[src/rtl/alu_op_sequencer.sv]
`default_nettype none
// ============================================================================
// Module   : alu_op_sequencer
// Purpose  : Holds a 16-slot program of 12-bit instructions and drives the
//            tiny 4-bit ALU one instruction at a time. Each ALU instruction
//            takes FETCH, ISSUE, WAIT and CAPTURE. The result is captured after
//            the ALU's two-register latency and streamed out with the slot
//            that produced it. HALT, JMP and BZ are handled locally.
// Revision : 1.0 - initial release
// ============================================================================
module alu_op_sequencer #(
  parameter int MAX_STEPS = 255,
  parameter int STEP_W    = 8
) (
  input  logic        clk,
  input  logic        rst_n,
  input  logic        prog_we,
  input  logic [3:0]  prog_addr,
  input  logic [11:0] prog_data,
  input  logic        start,
  input  logic        stop,
  output logic [7:0]  alu_ui_in,
  output logic [7:0]  alu_uio,
  input  logic [7:0]  alu_uo_out,
  output logic        res_valid,
  output logic [7:0]  res_data,
  output logic [3:0]  res_pc,
  output logic [3:0]  pc,
  output logic        busy,
  output logic        done,
  output logic        timeout
);

  // Sequencer-only opcodes; everything below 0xC goes to the ALU unchanged.
  localparam logic [3:0]        OP_HALT    = 4'hC;
  localparam logic [3:0]        OP_BZ      = 4'hD;
  localparam logic [3:0]        OP_JMP     = 4'hE;
  localparam logic [11:0]       INSTR_HALT = 12'hC00;
  localparam logic [7:0]        ALU_NOP    = 8'h0F;
  localparam logic [STEP_W-1:0] STEP_LIMIT = STEP_W'(MAX_STEPS);
  localparam logic [STEP_W-1:0] STEP_ONE   = STEP_W'(1);
  localparam logic [3:0]        PC_ONE     = 4'd1;

  typedef enum logic [2:0] {
    S_IDLE    = 3'd0,
    S_FETCH   = 3'd1,
    S_ISSUE   = 3'd2,
    S_WAIT    = 3'd3,
    S_CAPTURE = 3'd4
  } state_t;

  state_t              state, state_n;
  logic [11:0]         prog_mem [16];
  logic [STEP_W-1:0]   step_cnt, step_cnt_n;
  logic                last_zero, last_zero_n;

  logic [3:0]          pc_n;
  logic                busy_n, done_n, res_valid_n, timeout_n;
  logic [7:0]          res_data_n;
  logic [3:0]          res_pc_n;
  logic [7:0]          alu_ui_in_n, alu_uio_n;

  // Current instruction fields.
  logic [11:0]         instr;
  logic [3:0]          instr_op;
  logic [3:0]          instr_a;

  assign instr    = prog_mem[pc];
  assign instr_op = instr[11:8];
  assign instr_a  = instr[3:0];

  // Program memory: resets to all-HALT, writable only while no run is active.
  always_ff @(posedge clk or negedge rst_n) begin
    if (!rst_n) begin
      for (int i = 0; i < 16; i++) begin
        prog_mem[i] <= INSTR_HALT;
      end
    end else if (prog_we && !busy) begin
      prog_mem[prog_addr] <= prog_data;
    end
  end

  // State and output register bank; every output comes straight from a flop.
  always_ff @(posedge clk or negedge rst_n) begin
    if (!rst_n) begin
      state     <= S_IDLE;
      pc        <= 4'd0;
      busy      <= 1'b0;
      done      <= 1'b0;
      res_valid <= 1'b0;
      res_data  <= 8'd0;
      res_pc    <= 4'd0;
      timeout   <= 1'b0;
      last_zero <= 1'b0;
      step_cnt  <= '0;
      alu_ui_in <= 8'd0;
      alu_uio   <= ALU_NOP;
    end else begin
      state     <= state_n;
      pc        <= pc_n;
      busy      <= busy_n;
      done      <= done_n;
      res_valid <= res_valid_n;
      res_data  <= res_data_n;
      res_pc    <= res_pc_n;
      timeout   <= timeout_n;
      last_zero <= last_zero_n;
      step_cnt  <= step_cnt_n;
      alu_ui_in <= alu_ui_in_n;
      alu_uio   <= alu_uio_n;
    end
  end

  // Next-state and next-output logic; pulses default low, everything else holds.
  always_comb begin
    state_n     = state;
    pc_n        = pc;
    busy_n      = busy;
    done_n      = 1'b0;
    res_valid_n = 1'b0;
    res_data_n  = res_data;
    res_pc_n    = res_pc;
    timeout_n   = timeout;
    last_zero_n = last_zero;
    step_cnt_n  = step_cnt;
    alu_ui_in_n = alu_ui_in;
    alu_uio_n   = alu_uio;

    if (state == S_IDLE) begin
      // start beats a simultaneous stop; stop alone is meaningless here.
      if (start) begin
        pc_n        = 4'd0;
        step_cnt_n  = '0;
        timeout_n   = 1'b0;
        last_zero_n = 1'b0;
        busy_n      = 1'b1;
        state_n     = S_FETCH;
      end
    end else if (stop) begin
      // Abort drops any in-flight instruction without emitting its result.
      state_n     = S_IDLE;
      busy_n      = 1'b0;
      done_n      = 1'b1;
      alu_ui_in_n = 8'd0;
      alu_uio_n   = ALU_NOP;
    end else begin
      case (state)
        S_FETCH: begin
          if (step_cnt == STEP_LIMIT) begin
            timeout_n = 1'b1;
            done_n    = 1'b1;
            busy_n    = 1'b0;
            state_n   = S_IDLE;
          end else if (instr_op == OP_HALT) begin
            done_n    = 1'b1;
            busy_n    = 1'b0;
            state_n   = S_IDLE;
          end else if (instr_op == OP_JMP) begin
            pc_n       = instr_a;
            step_cnt_n = step_cnt + STEP_ONE;
          end else if (instr_op == OP_BZ) begin
            pc_n       = last_zero ? instr_a : pc + PC_ONE;
            step_cnt_n = step_cnt + STEP_ONE;
          end else begin
            // ALU op (including 0xF NOP): present {B,A} and op for three cycles.
            alu_ui_in_n = instr[7:0];
            alu_uio_n   = {4'h0, instr_op};
            state_n     = S_ISSUE;
          end
        end
        S_ISSUE: begin
          state_n = S_WAIT;
        end
        S_WAIT: begin
          state_n = S_CAPTURE;
        end
        S_CAPTURE: begin
          // ALU output now reflects the instruction issued two edges ago.
          res_data_n  = alu_uo_out;
          res_pc_n    = pc;
          res_valid_n = 1'b1;
          last_zero_n = alu_uo_out[7];
          alu_ui_in_n = 8'd0;
          alu_uio_n   = ALU_NOP;
          pc_n        = pc + PC_ONE;
          step_cnt_n  = step_cnt + STEP_ONE;
          state_n     = S_FETCH;
        end
        default: begin
          state_n     = S_IDLE;
          busy_n      = 1'b0;
          alu_ui_in_n = 8'd0;
          alu_uio_n   = ALU_NOP;
        end
      endcase
    end
  end

endmodule
`default_nettype wire

[config.mk]
export PLATFORM = ihp-sg13g2
export DESIGN_NAME = alu_op_sequencer
export DESIGN_NICKNAME = d
export VERILOG_FILES = /design/src/rtl/alu_op_sequencer.sv
export SDC_FILE = /design/constraint.sdc
export NUM_CORES = 1
export LEC_CHECK = 0
export BUFFER_PORTS_ARGS = -buffer_cell sg13g2_buf_2
export CAP_MARGIN = 15
export CORE_ASPECT_RATIO = 1.1
export CORE_MARGIN = 24
export CORE_UTILIZATION = 50
export CTS_BUF_LIST = sg13g2_buf_4 sg13g2_buf_8 sg13g2_buf_16
export DETAILED_ROUTE_END_ITERATION = 16
export PLACE_DENSITY = 0.7
export SYNTH_ARGS = -nofsm -noshare
export SYNTH_HDL_FRONTEND = slang
export SYNTH_SLANG_ARGS = --single-unit
[constraint.sdc]
create_clock -name clk -period 4.89 [get_ports clk]
set_input_delay 0.978 -clock clk [delete_from_list [all_inputs] [get_ports clk]]
set_output_delay 0.978 -clock clk [all_outputs]
set_load 0.01 [all_outputs]
==> results of run 1 <==
-- kinds of logic after synthesis --
group,count (synthesis),share of synthesized area
mux,260,0.291
flops,236,0.574
simple gates,124,0.0543
buf+inv,102,0.0474
compound gates,70,0.0322
xor+xnor,1,0.000720
other cells,1,0.000360
-- placed cells by master, fill, tap and decap left out, drive strengths merged, types with 2 or more instances in the layout --
master,Yosys,layout
a21o,2,2
a21oi,31,31
a22oi,4,4
and2,12,12
and3,2,2
buf,87,208
dfrbpq,236,236
inv,15,16
mux2,202,202
mux4,58,58
nand2,14,14
nand2b,10,10
nand3,3,3
nand3b,5,5
nor2,43,43
nor2b,17,17
nor3,12,12
o21ai,33,33
or2,4,4
tielo,1,4
-- tightest hold or removal path, delay by kind of cell (launching register included) --
kind / cells / cell delay [ps]
AND/OR/NAND/NOR: 1 / 40
flip-flops: 1 / 170
AO/OA/AOI/OAI: 1 / 40
-- flip-flops by register name, indices dropped and copies added, names as in the netlist --
register,count
done,1
res_data,8
last_zero,1
timeout,1
res_pc,4
alu_uio,4
alu_ui_in,8
busy,1
res_valid,1
state,3
step_cnt,8
pc,4
prog_mem,192
-- layer usage --
layer   wire (microns)  vias to the layer above  track usage  share of wire
Metal5               0                        -            0              0
Metal4             996                        0     0.000641          0.027
Metal3           17000                      129        0.128           0.46
Metal2           18700                     3279        0.193           0.51
Metal1               -                     3328            -              -
-- where the power goes --
part           total, mW  internal [mW]  switching, mW
combinational       1.71           1.03          0.680
clock               1.65           1.09          0.560
sequential          4.01           3.70          0.309
total               7.37           5.82           1.55
-- stage by stage --
step / setup WS [ps] / util / total power [mW]
floorplan: 2870 / - / 5.30
global placement: 2280 / 0.519 / 5.65
detailed placement: 2180 / 0.519 / 5.73
CTS: 2170 / 0.562 / 7.38
global route: 1960 / 0.562 / 7.62
finish: 2120 / 0.562 / 7.37
-- cell type report --
class,count,area share
timing repair buffer,167,0.0592
sequential,236,0.518
clock buffer,41,0.0746
multi-input combinational,455,0.342
inverter,15,0.00374
clock inverter,1,0.000488
tie,4,0.00130
-- worst max path at each step --
stage	start	to	slack, ps	cells past startpoint
after floorplan	prog_we	prog_mem[16]$_DFFE_PN0P_	2870	6
after global placement	prog_we	prog_mem[16]$_DFFE_PN0P_	2280	7
after detailed placement	pc[0]$_DFFE_PN0P_	step_cnt[5]$_DFFE_PN0P_	2180	12
after CTS	pc[0]$_DFFE_PN0P_	step_cnt[1]$_DFFE_PN0P_	2170	12
after global routing	pc[0]$_DFFE_PN0P_	step_cnt[3]$_DFFE_PN0P_	1960	12
final	pc[0]$_DFFE_PN0P_	step_cnt[4]$_DFFE_PN0P_	2120	12
==> impl_metrics.env, run 1 <==
export IMPL_status="finished, final reports clean"
export IMPL_cp_common_cell="buf_1"
export IMPL_core_region_area_sq_um=39700
export IMPL_path_cells="buf_1, buf_1, mux4_1, mux2_1, nor3_2, o21ai_1, a21oi_1, nand2b_2, buf_1, buf_1, o21ai_1, o21ai_1"
export IMPL_r2r_start="pc[0]$_DFFE_PN0P_"
export IMPL_multiInputGateArea_sq_um=7630
export IMPL_required_ps=5040
export IMPL_rows=55
export IMPL_fin_crit_sh=0.566
export IMPL_synth_area_leader_cell="dfrbpq_1"
export IMPL_stdcell_area_sq_um=22300
export IMPL_yosys_top_cells_area="dfrbpq_1, mux2_1, mux4_1"
export IMPL_cellLeakagePower_nw=1270
export IMPL_post_cts_resize_count=0
export IMPL_clockBufferDepth=3
export IMPL_finalHoldViolCount=0
export IMPL_regArea_sq_um=11600
export IMPL_seq_area_frac_synth=0.574
export IMPL_clk_pin_slew_ps=30
export IMPL_drive_above_1_share=0.120
export IMPL_cp_end_kind="flip-flop"
export IMPL_crit_arrival_ps=2920
export IMPL_syn_area_sq_um=20200
export IMPL_die_width_microns=239
export IMPL_htree_levels=3
export IMPL_drv_fanout=0
export IMPL_dp_hpwl_microns=27300
export IMPL_crit_buf_inv=4
export IMPL_timing_setup_tns_ps=0
export IMPL_wl_microns=36700
export IMPL_drt_pre_antenna_iters=4
export IMPL_min_path_cells=2
export IMPL_ys_top_cells_by_count="dfrbpq_1, mux2_1, buf_1, mux4_1, nor2_1"
export IMPL_avgSynthCellArea_sq_um=25.4
export IMPL_place_congestion=0.541
export IMPL_worst_r2r_endpoint="step_cnt[4]$_DFFE_PN0P_"
export IMPL_synth_most_common_cell="dfrbpq_1"
export IMPL_rrSetupSlack_ps=2120
export IMPL_die_height_microns=259
export IMPL_hold_class="flip-flop to flip-flop"
export IMPL_ant_nets=0
export IMPL_worst_path_max_fanout=8
export IMPL_holdPathEnd="res_pc[2]$_DFFE_PN0P_"
export IMPL_wl_per_cell_microns=39.9
export IMPL_critPathTopFamily="buffers and inverters"
export IMPL_drc=0
export IMPL_min_from="res_pc[2]$_DFFE_PN0P_"
export IMPL_ys_types=31
export IMPL_whs_ps=292
export IMPL_overflow=0
export IMPL_avgViaCountPerCell=7.33
export IMPL_cts_root_buffer_cell="buf_8"
export IMPL_dpl_instance_area_sq_um=20600
export IMPL_slew_viol_final=0
export IMPL_cts_hold_buf=0
export IMPL_finClkSkew_ps=9.88
export IMPL_drtIter0Drc=384
export IMPL_worst_r2r_cell_count=12
export IMPL_grt_pass1_wl_microns=56100
export IMPL_peakVddDrop_mv=5.01
export IMPL_taps=0
export IMPL_clkSinkCount=236
export IMPL_cts_setup_buffers=0
export IMPL_vias=6736
export IMPL_synth_top_cell_area_share=0.574
export IMPL_ys_ff_latch=236
export IMPL_grt_pass1_vias=7327
export IMPL_worstMarginPinSlew_ps=832
export IMPL_worstSetupPathType="flip-flop to flip-flop"
export IMPL_final_setup_viol_count=0
export IMPL_portBuffers=60
export IMPL_worst_skew_pair_late_latency_ps=290
export IMPL_ys_dominant_reg_cell="dfrbpq_1"
export IMPL_cts_tree="built"
export IMPL_antenna_found_initial=0
export IMPL_rsz0062_at_grt="false"
export IMPL_area_growth_pct=10.6
export IMPL_gr_usage_all_layers=0.0786
export IMPL_initial_core_util=0.508
export IMPL_n_fill_cell=1897
export IMPL_netlist_instances=794
export IMPL_ios=65
export IMPL_maxCapViolCount=0
export IMPL_cpMaxStageDelayCell="buf_1"
export IMPL_placed_cells=877
export IMPL_cts_buffers=39
export IMPL_instances_no_fill=919
export IMPL_max_stage_delay_ps=420
export IMPL_relSlewSlack=0.668
export IMPL_power_density_nw_per_um2=330
export IMPL_yosys_warnings=1
export IMPL_fin_nets=947
export IMPL_start_kind="flip-flop"
export IMPL_fmax_mhz=361
export IMPL_diodes=0
export IMPL_dieArea_sq_um=61900
export IMPL_grt_max_degree=9
export IMPL_period_minus_slack_ps=2770
Power figures use the tool's default switching activity.
==> inputs of run 2 (changes only) <==
PLACE_DENSITY = 0.73   (was 0.7)
clock period = 2.3 ns   (was 4.89 ns; I/O delays follow)
==> run 2 against run 1 <==
  * Total power is 110% higher
  * Via count shrank 0.64%
  * Sequential share of layout area fell by 0.56 points
  * Clock power up 110%
  * Register-to-register slack got worse by 1900 ps
  * Sequential power grew 110%
  * Critical endpoint is now step_cnt[2]$_DFFE_PN0P_
  * Critical path depth shrank 2
  * Clock skew shrank 3.1 ps
  * Utilization up 0.61 points
==> impl_metrics.env, run 2 (synthesis gave the netlist of run 1 again) <==
export IMPL_grt_max_degree=9
export IMPL_fin_nets=971
export IMPL_final_common_cell="dfrbpq_1"
export IMPL_post_cts_resize_count=0
export IMPL_avgViaCountPerCell=7.10
export IMPL_die_height_microns=259
export IMPL_worstMarginPinSlew_ps=431
export IMPL_metal2Wirelength_microns=17600
export IMPL_final_setup_viol_count=0
export IMPL_max_stage_delay_ps=360
export IMPL_overflow=0
export IMPL_cpMaxStageDelayCell="dfrbpq_1"
export IMPL_cts_root_buffer_cell="buf_8"
export IMPL_core_region_area_sq_um=39700
export IMPL_maxCapViolCount=0
export IMPL_drv_fanout=0
export IMPL_clk_pin_slew_ps=30
export IMPL_clkSinkCount=236
export IMPL_worstSetupPathType="flip-flop to flip-flop"
export IMPL_finalHoldViolCount=0
export IMPL_period_minus_slack_ps=2060
export IMPL_ant_nets=0
export IMPL_drt_pre_antenna_iters=4
export IMPL_timing_setup_tns_ps=0
export IMPL_hold_class="flip-flop to flip-flop"
export IMPL_rows=55
export IMPL_critPathTopFamily="multiplexers"
export IMPL_largest_register_ffs=192
export IMPL_cts_tree="built"
export IMPL_cellLeakagePower_nw=1240
export IMPL_taps=0
export IMPL_cp_end_kind="flip-flop"
export IMPL_regArea_sq_um=11600
export IMPL_power_density_nw_per_um2=691
export IMPL_start_kind="flip-flop"
export IMPL_path_cells="buf_1, mux4_1, mux4_1, xor2_1, o21ai_1, o21ai_1, nand2b_2, nand2b_2, buf_1, o21ai_1"
export IMPL_worst_skew_pair_late_latency_ps=290
export IMPL_portBuffers=60
export IMPL_status="finished, final reports clean"
export IMPL_fin_crit_sh=0.894
export IMPL_drc=0
export IMPL_dp_hpwl_microns=26300
export IMPL_wl_metal4_microns=542
export IMPL_final_cell_mix="dfrbpq_1, mux2_1, buf_1"
export IMPL_required_ps=2460
export IMPL_min_path_cells=2
export IMPL_power_mw=15.6
export IMPL_diodes=0
export IMPL_cts_setup_buffers=0
export IMPL_finClkSkew_ps=6.78
export IMPL_largest_register="prog_mem"
export IMPL_ios=65
export IMPL_grt_pass1_wl_microns=53500
export IMPL_placed_cells=901
export IMPL_gr_usage_all_layers=0.0753
export IMPL_wl_metal3_microns=17200
export IMPL_stdcell_area_sq_um=22500
export IMPL_n_fill_cell=1935
export IMPL_clockBufferDepth=3
export IMPL_crit_buf_inv=2
export IMPL_cp_num_cells=10
export IMPL_vias=6693
export IMPL_wl_microns=35300
export IMPL_fmax_mhz=487
export IMPL_dpl_instance_area_sq_um=20900
export IMPL_relSlewSlack=0.828
export IMPL_crit_arrival_ps=2210
export IMPL_place_congestion=0.533
export IMPL_cp_common_cell="o21ai_1"
export IMPL_cts_buffers=39
export IMPL_drive_above_1_share=0.138
export IMPL_peakVddDrop_mv=7.67
export IMPL_initial_core_util=0.508
export IMPL_worst_r2r_cell_count=10
export IMPL_rsz0062_at_grt="false"
export IMPL_cts_hold_buf=0
export IMPL_htree_levels=3
export IMPL_die_width_microns=239
export IMPL_area_growth_pct=11.8
export IMPL_dieArea_sq_um=61900
export IMPL_grt_pass1_vias=7288
export IMPL_multiInputGateArea_sq_um=7630
export IMPL_instances_no_fill=943
export IMPL_antenna_found_initial=0
export IMPL_drtIter0Drc=314
export IMPL_wl_per_cell_microns=37.5
export IMPL_worst_path_max_fanout=8
export IMPL_slew_viol_final=0
-- run 2: worst reg2reg max path, stage delays in order (launching register included) --
cell and delay [ps]:
dfrbpq_1 360, buf_1 270, mux4_1 190, mux4_1 280, xor2_1 110, o21ai_1 100
o21ai_1 130, nand2b_2 80, nand2b_2 120, buf_1 160, o21ai_1 120
-- run 2: power breakdown --
group	internal [mW]	switching (mW)	total, mW
logic	2.20	1.38	3.58
registers	7.87	0.635	8.51
clock network	2.31	1.19	3.50
-- run 2: final cells by class --
cell class	count	share of cell area
clock buffers	41	0.0738
clock inverters	1	0.000483
inverters	15	0.00370
multi-input cells	455	0.339
flip-flops and latches	236	0.513
tie cells	4	0.00129
repair buffers	191	0.0694
-- run 2: per-stage QoR --
stage	setup WS, ps	util	hold slack [ps]
finish	245	0.568	283
global route	75.3	0.568	299
CTS	265	0.568	288
detailed placement	282	0.525	280
global placement	331	0.525	273
floorplan	624	-	276
-- run 2: worst paths after layout --
check                                       from                  endpoint  slack (ps)
max                            pc[1]$_DFFE_PN0P_   step_cnt[2]$_DFFE_PN0P_         240
min                        res_pc[3]$_DFFE_PN0P_     res_pc[3]$_DFFE_PN0P_         280
max reg2reg                    pc[1]$_DFFE_PN0P_   step_cnt[2]$_DFFE_PN0P_         240
min reg2reg                res_pc[3]$_DFFE_PN0P_     res_pc[3]$_DFFE_PN0P_         280
max in group asynchronous                  rst_n  prog_mem[78]$_DFFE_PN0P_        1170
min in group asynchronous                  rst_n         pc[1]$_DFFE_PN0P_         430
-- run 2: layer usage --
| metal | global-route usage | share of wire | vias up |
|---|---|---|---|
| Metal1 | - | - | 3397 |
| Metal3 | 0.129 | 0.49 | 95 |
| Metal2 | 0.178 | 0.50 | 3201 |
| Metal4 | 0 | 0.015 | 0 |
| Metal5 | 0 | 0 | - |
==> inputs of run 3 (changes only) <==
ABC_AREA = 1   (was unset)
CELL_PAD_IN_SITES_DETAIL_PLACEMENT = 0   (was unset)
CELL_PAD_IN_SITES_GLOBAL_PLACEMENT = 1   (was unset)
CORE_UTILIZATION = 44   (was 50)
PLACE_DENSITY = 0.78   (was 0.73)
==> run 3 against run 2 <==
  * Count of clock-buffer cells in the layout did not move
  * Area after synthesis increased by 3.0%
  * Maximum frequency up 4.3%
  * Register-to-register slack better by 80 ps
  * Critical endpoint is now pc[0]$_DFFE_PN0P_
  * Flip-flop and latch count is the same
  * Cell area up 3.6%
  * Setup slack better by 85 ps
  * Synthesized cell count increased by 63%
  * Global-route usage increased by 0.42 points
==> impl_metrics.env, run 3 <==
export IMPL_slew_viol_final=0
export IMPL_die_width_microns=255
export IMPL_metal2Wirelength_microns=22600
export IMPL_antenna_found_initial=0
export IMPL_power_density_nw_per_um2=641
export IMPL_drt_pre_antenna_iters=5
export IMPL_largest_register="prog_mem"
export IMPL_htree_levels=3
export IMPL_initial_core_util=0.450
export IMPL_cts_setup_buffers=0
export IMPL_wl_microns=42900
export IMPL_drv_fanout=0
export IMPL_avgSynthCellArea_sq_um=16.0
export IMPL_ys_types=35
export IMPL_rsz0062_at_grt="false"
export IMPL_finalHoldViolCount=0
export IMPL_seq_area_frac_synth=0.557
export IMPL_clockBufferDepth=3
export IMPL_synth_xor_area_share=0.00280
export IMPL_fin_crit_sh=0.857
export IMPL_largest_register_ffs=192
export IMPL_cts_tree="built"
export IMPL_required_ps=2480
export IMPL_wl_metal4_microns=981
export IMPL_synth_mux_area_frac=0.00612
export IMPL_dieArea_sq_um=70400
export IMPL_rows=59
export IMPL_fmax_mhz=508
export IMPL_r2r_start="pc[0]$_DFFE_PN0P_"
export IMPL_worst_path_max_fanout=8
export IMPL_rrSetupSlack_ps=330
export IMPL_portBuffers=60
export IMPL_peakVddDrop_mv=10.9
export IMPL_worst_skew_pair_late_latency_ps=290
export IMPL_cp_end_kind="flip-flop"
export IMPL_cts_hold_buf=0
export IMPL_drtIter0Drc=536
export IMPL_final_common_cell="nand2_1"
export IMPL_start_kind="flip-flop"
export IMPL_hold_class="flip-flop to flip-flop"
export IMPL_yosys_warnings=1
export IMPL_synth_simple_area_share=0.242
export IMPL_status="finished, final reports clean"
export IMPL_cts_buffers=39
export IMPL_overflow=0
export IMPL_die_height_microns=276
export IMPL_cts_root_buffer_cell="buf_8"
export IMPL_worstMarginPinSlew_ps=486
export IMPL_maxCapViolCount=0
export IMPL_worst_r2r_cell_count=13
export IMPL_ant_nets=0
export IMPL_syn_area_sq_um=20800
export IMPL_netlist_instances=1295
export IMPL_ios=65
export IMPL_post_place_ws_ps=362
export IMPL_wl_metal3_microns=19400
export IMPL_final_setup_viol_count=0
export IMPL_synth_comb_area_leader="simple AND/OR/NAND/NOR gates"
export IMPL_clk_pin_slew_ps=30
export IMPL_avgViaCountPerCell=6.34
export IMPL_dp_hpwl_microns=32800
export IMPL_worst_slack_ps=330
export IMPL_core_region_area_sq_um=46100
export IMPL_critPathCapture="pc[0]$_DFFE_PN0P_"
export IMPL_grt_pass1_vias=9570
export IMPL_crit_path_start="pc[0]$_DFFE_PN0P_"
export IMPL_grt_max_degree=9
export IMPL_place_congestion=0.518
export IMPL_ys_ff_latch=236
export IMPL_synth_top_cell_area_share=0.557
export IMPL_synth_area_leader_cell="dfrbpq_1"
export IMPL_drive_above_1_share=0.116
export IMPL_crit_arrival_ps=2150
export IMPL_fin_nets=1508
export IMPL_final_cell_mix="nand2_1, dfrbpq_1, o21ai_1"
export IMPL_post_cts_resize_count=0
export IMPL_taps=0
export IMPL_gr_usage_all_layers=0.0795
export IMPL_ys_top_cells_by_count="nand2_1, dfrbpq_1, o21ai_1, nand3_1, nand2b_1"
export IMPL_finClkSkew_ps=7.52
export IMPL_area_growth_pct=12.5
export IMPL_timing_setup_tns_ps=0
export IMPL_synth_most_common_cell="nand2_1"
export IMPL_synth_compound_area_frac=0.128
export IMPL_wl_per_cell_microns=29.0
export IMPL_vias=9385
export IMPL_grt_pass1_wl_microns=65600
export IMPL_ys_dominant_reg_cell="dfrbpq_1"
export IMPL_relSlewSlack=0.806
export IMPL_final_util=0.506
export IMPL_worst_r2r_endpoint="pc[0]$_DFFE_PN0P_"
export IMPL_drc=0
export IMPL_worstSetupPathType="flip-flop to flip-flop"
export IMPL_diodes=0
export IMPL_yosys_top_cells_area="dfrbpq_1, nand2_1, o21ai_1"
export IMPL_period_minus_slack_ps=1970
export IMPL_clkSinkCount=236
export IMPL_cellLeakagePower_nw=1560
-- run 3: cell count changes after synthesis, sizes merged, moves of 16 or more --
| cell | before | now |
|---|---|---|
| o21ai | 33 | 227 |
| nand3 | 3 | 121 |
| nand2 | 14 | 341 |
| inv | 15 | 54 |
| mux2 | 202 | 7 |
| mux4 | 58 | 0 |
| nand2b | 10 | 87 |
| nor2 | 43 | 27 |
-- run 3: worst min-delay path by stage --
| stage | startpoint | to | slack (ps) | cells past startpoint |
|---|---|---|---|---|
| 4_1_cts | prog_mem[136]$_DFFE_PN0P_ | prog_mem[136]$_DFFE_PN0P_ | 290 | 2 |
| 6_report | prog_mem[127]$_DFFE_PN0P_ | prog_mem[127]$_DFFE_PN0P_ | 280 | 2 |
| 2_1_floorplan | prog_mem[119]$_DFFE_PN1P_ | prog_mem[119]$_DFFE_PN1P_ | 270 | 2 |
| 5_1_grt | prog_mem[179]$_DFFE_PN1P_ | prog_mem[179]$_DFFE_PN1P_ | 300 | 2 |
| 3_3_place_gp | prog_mem[182]$_DFFE_PN0P_ | prog_mem[182]$_DFFE_PN0P_ | 280 | 2 |
| 3_5_place_dp | prog_mem[127]$_DFFE_PN0P_ | prog_mem[127]$_DFFE_PN0P_ | 280 | 2 |
-- run 3: where the power goes --
| part | internal (mW) | total (mW) | switching, mW |
|---|---|---|---|
| sequential | 7.55 | 8.07 | 0.516 |
| clock | 2.31 | 3.52 | 1.21 |
| combinational | 1.32 | 3.40 | 2.07 |
-- run 3: cell families after synthesis --
logic type,Yosys count
AND/OR/NAND/NOR,603
AO/OA/AOI/OAI,288
flip-flops,236
buffers and inverters,156
multiplexers,7
XOR/XNOR,4
other,1
-- run 3: per-stage QoR --
step	total power, mW	hold slack (ps)	cells	area, sq um
2_1_floorplan	10.5	266	1298	20800
3_3_place_gp	11.4	275	1438	21700
3_5_place_dp	11.5	279	1438	21700
4_1_cts	15.0	287	1480	23400
5_1_grt	15.7	299	1480	23400
6_report	15.0	283	1480	23400
-- run 3: final cells by class --
type / instances / area [sq um]
clock buffer: 41 / 1660
clock inverter: 1 / 10.9
fill: 2647 / 22800
inverter: 54 / 327
multi-input combinational: 902 / 7870
sequential: 236 / 11600
tie: 4 / 29.0
timing repair buffer: 242 / 1910
-- run 3: worst max-delay path: stages (launching register included) --
cell      delay (ps)
dfrbpq_1         280
nand2_2          190
inv_4             60
buf_1            190
nand2b_1         100
nand3_1           60
nand3_1          150
nand2_2           60
nand2_2          100
o21ai_1          310
nand3_1          170
nand2_2           60
nand2_1           70
nand2_2           30
-- run 3: routing by layer --
| metal | track usage | vias to the layer above | part of all wire |
|---|---|---|---|
| Metal5 | 0 | - | 0.00058 |
| Metal4 | 0.000367 | 7 | 0.023 |
| Metal3 | 0.130 | 155 | 0.45 |
| Metal2 | 0.194 | 4400 | 0.53 |
| Metal1 | - | 4823 | - |
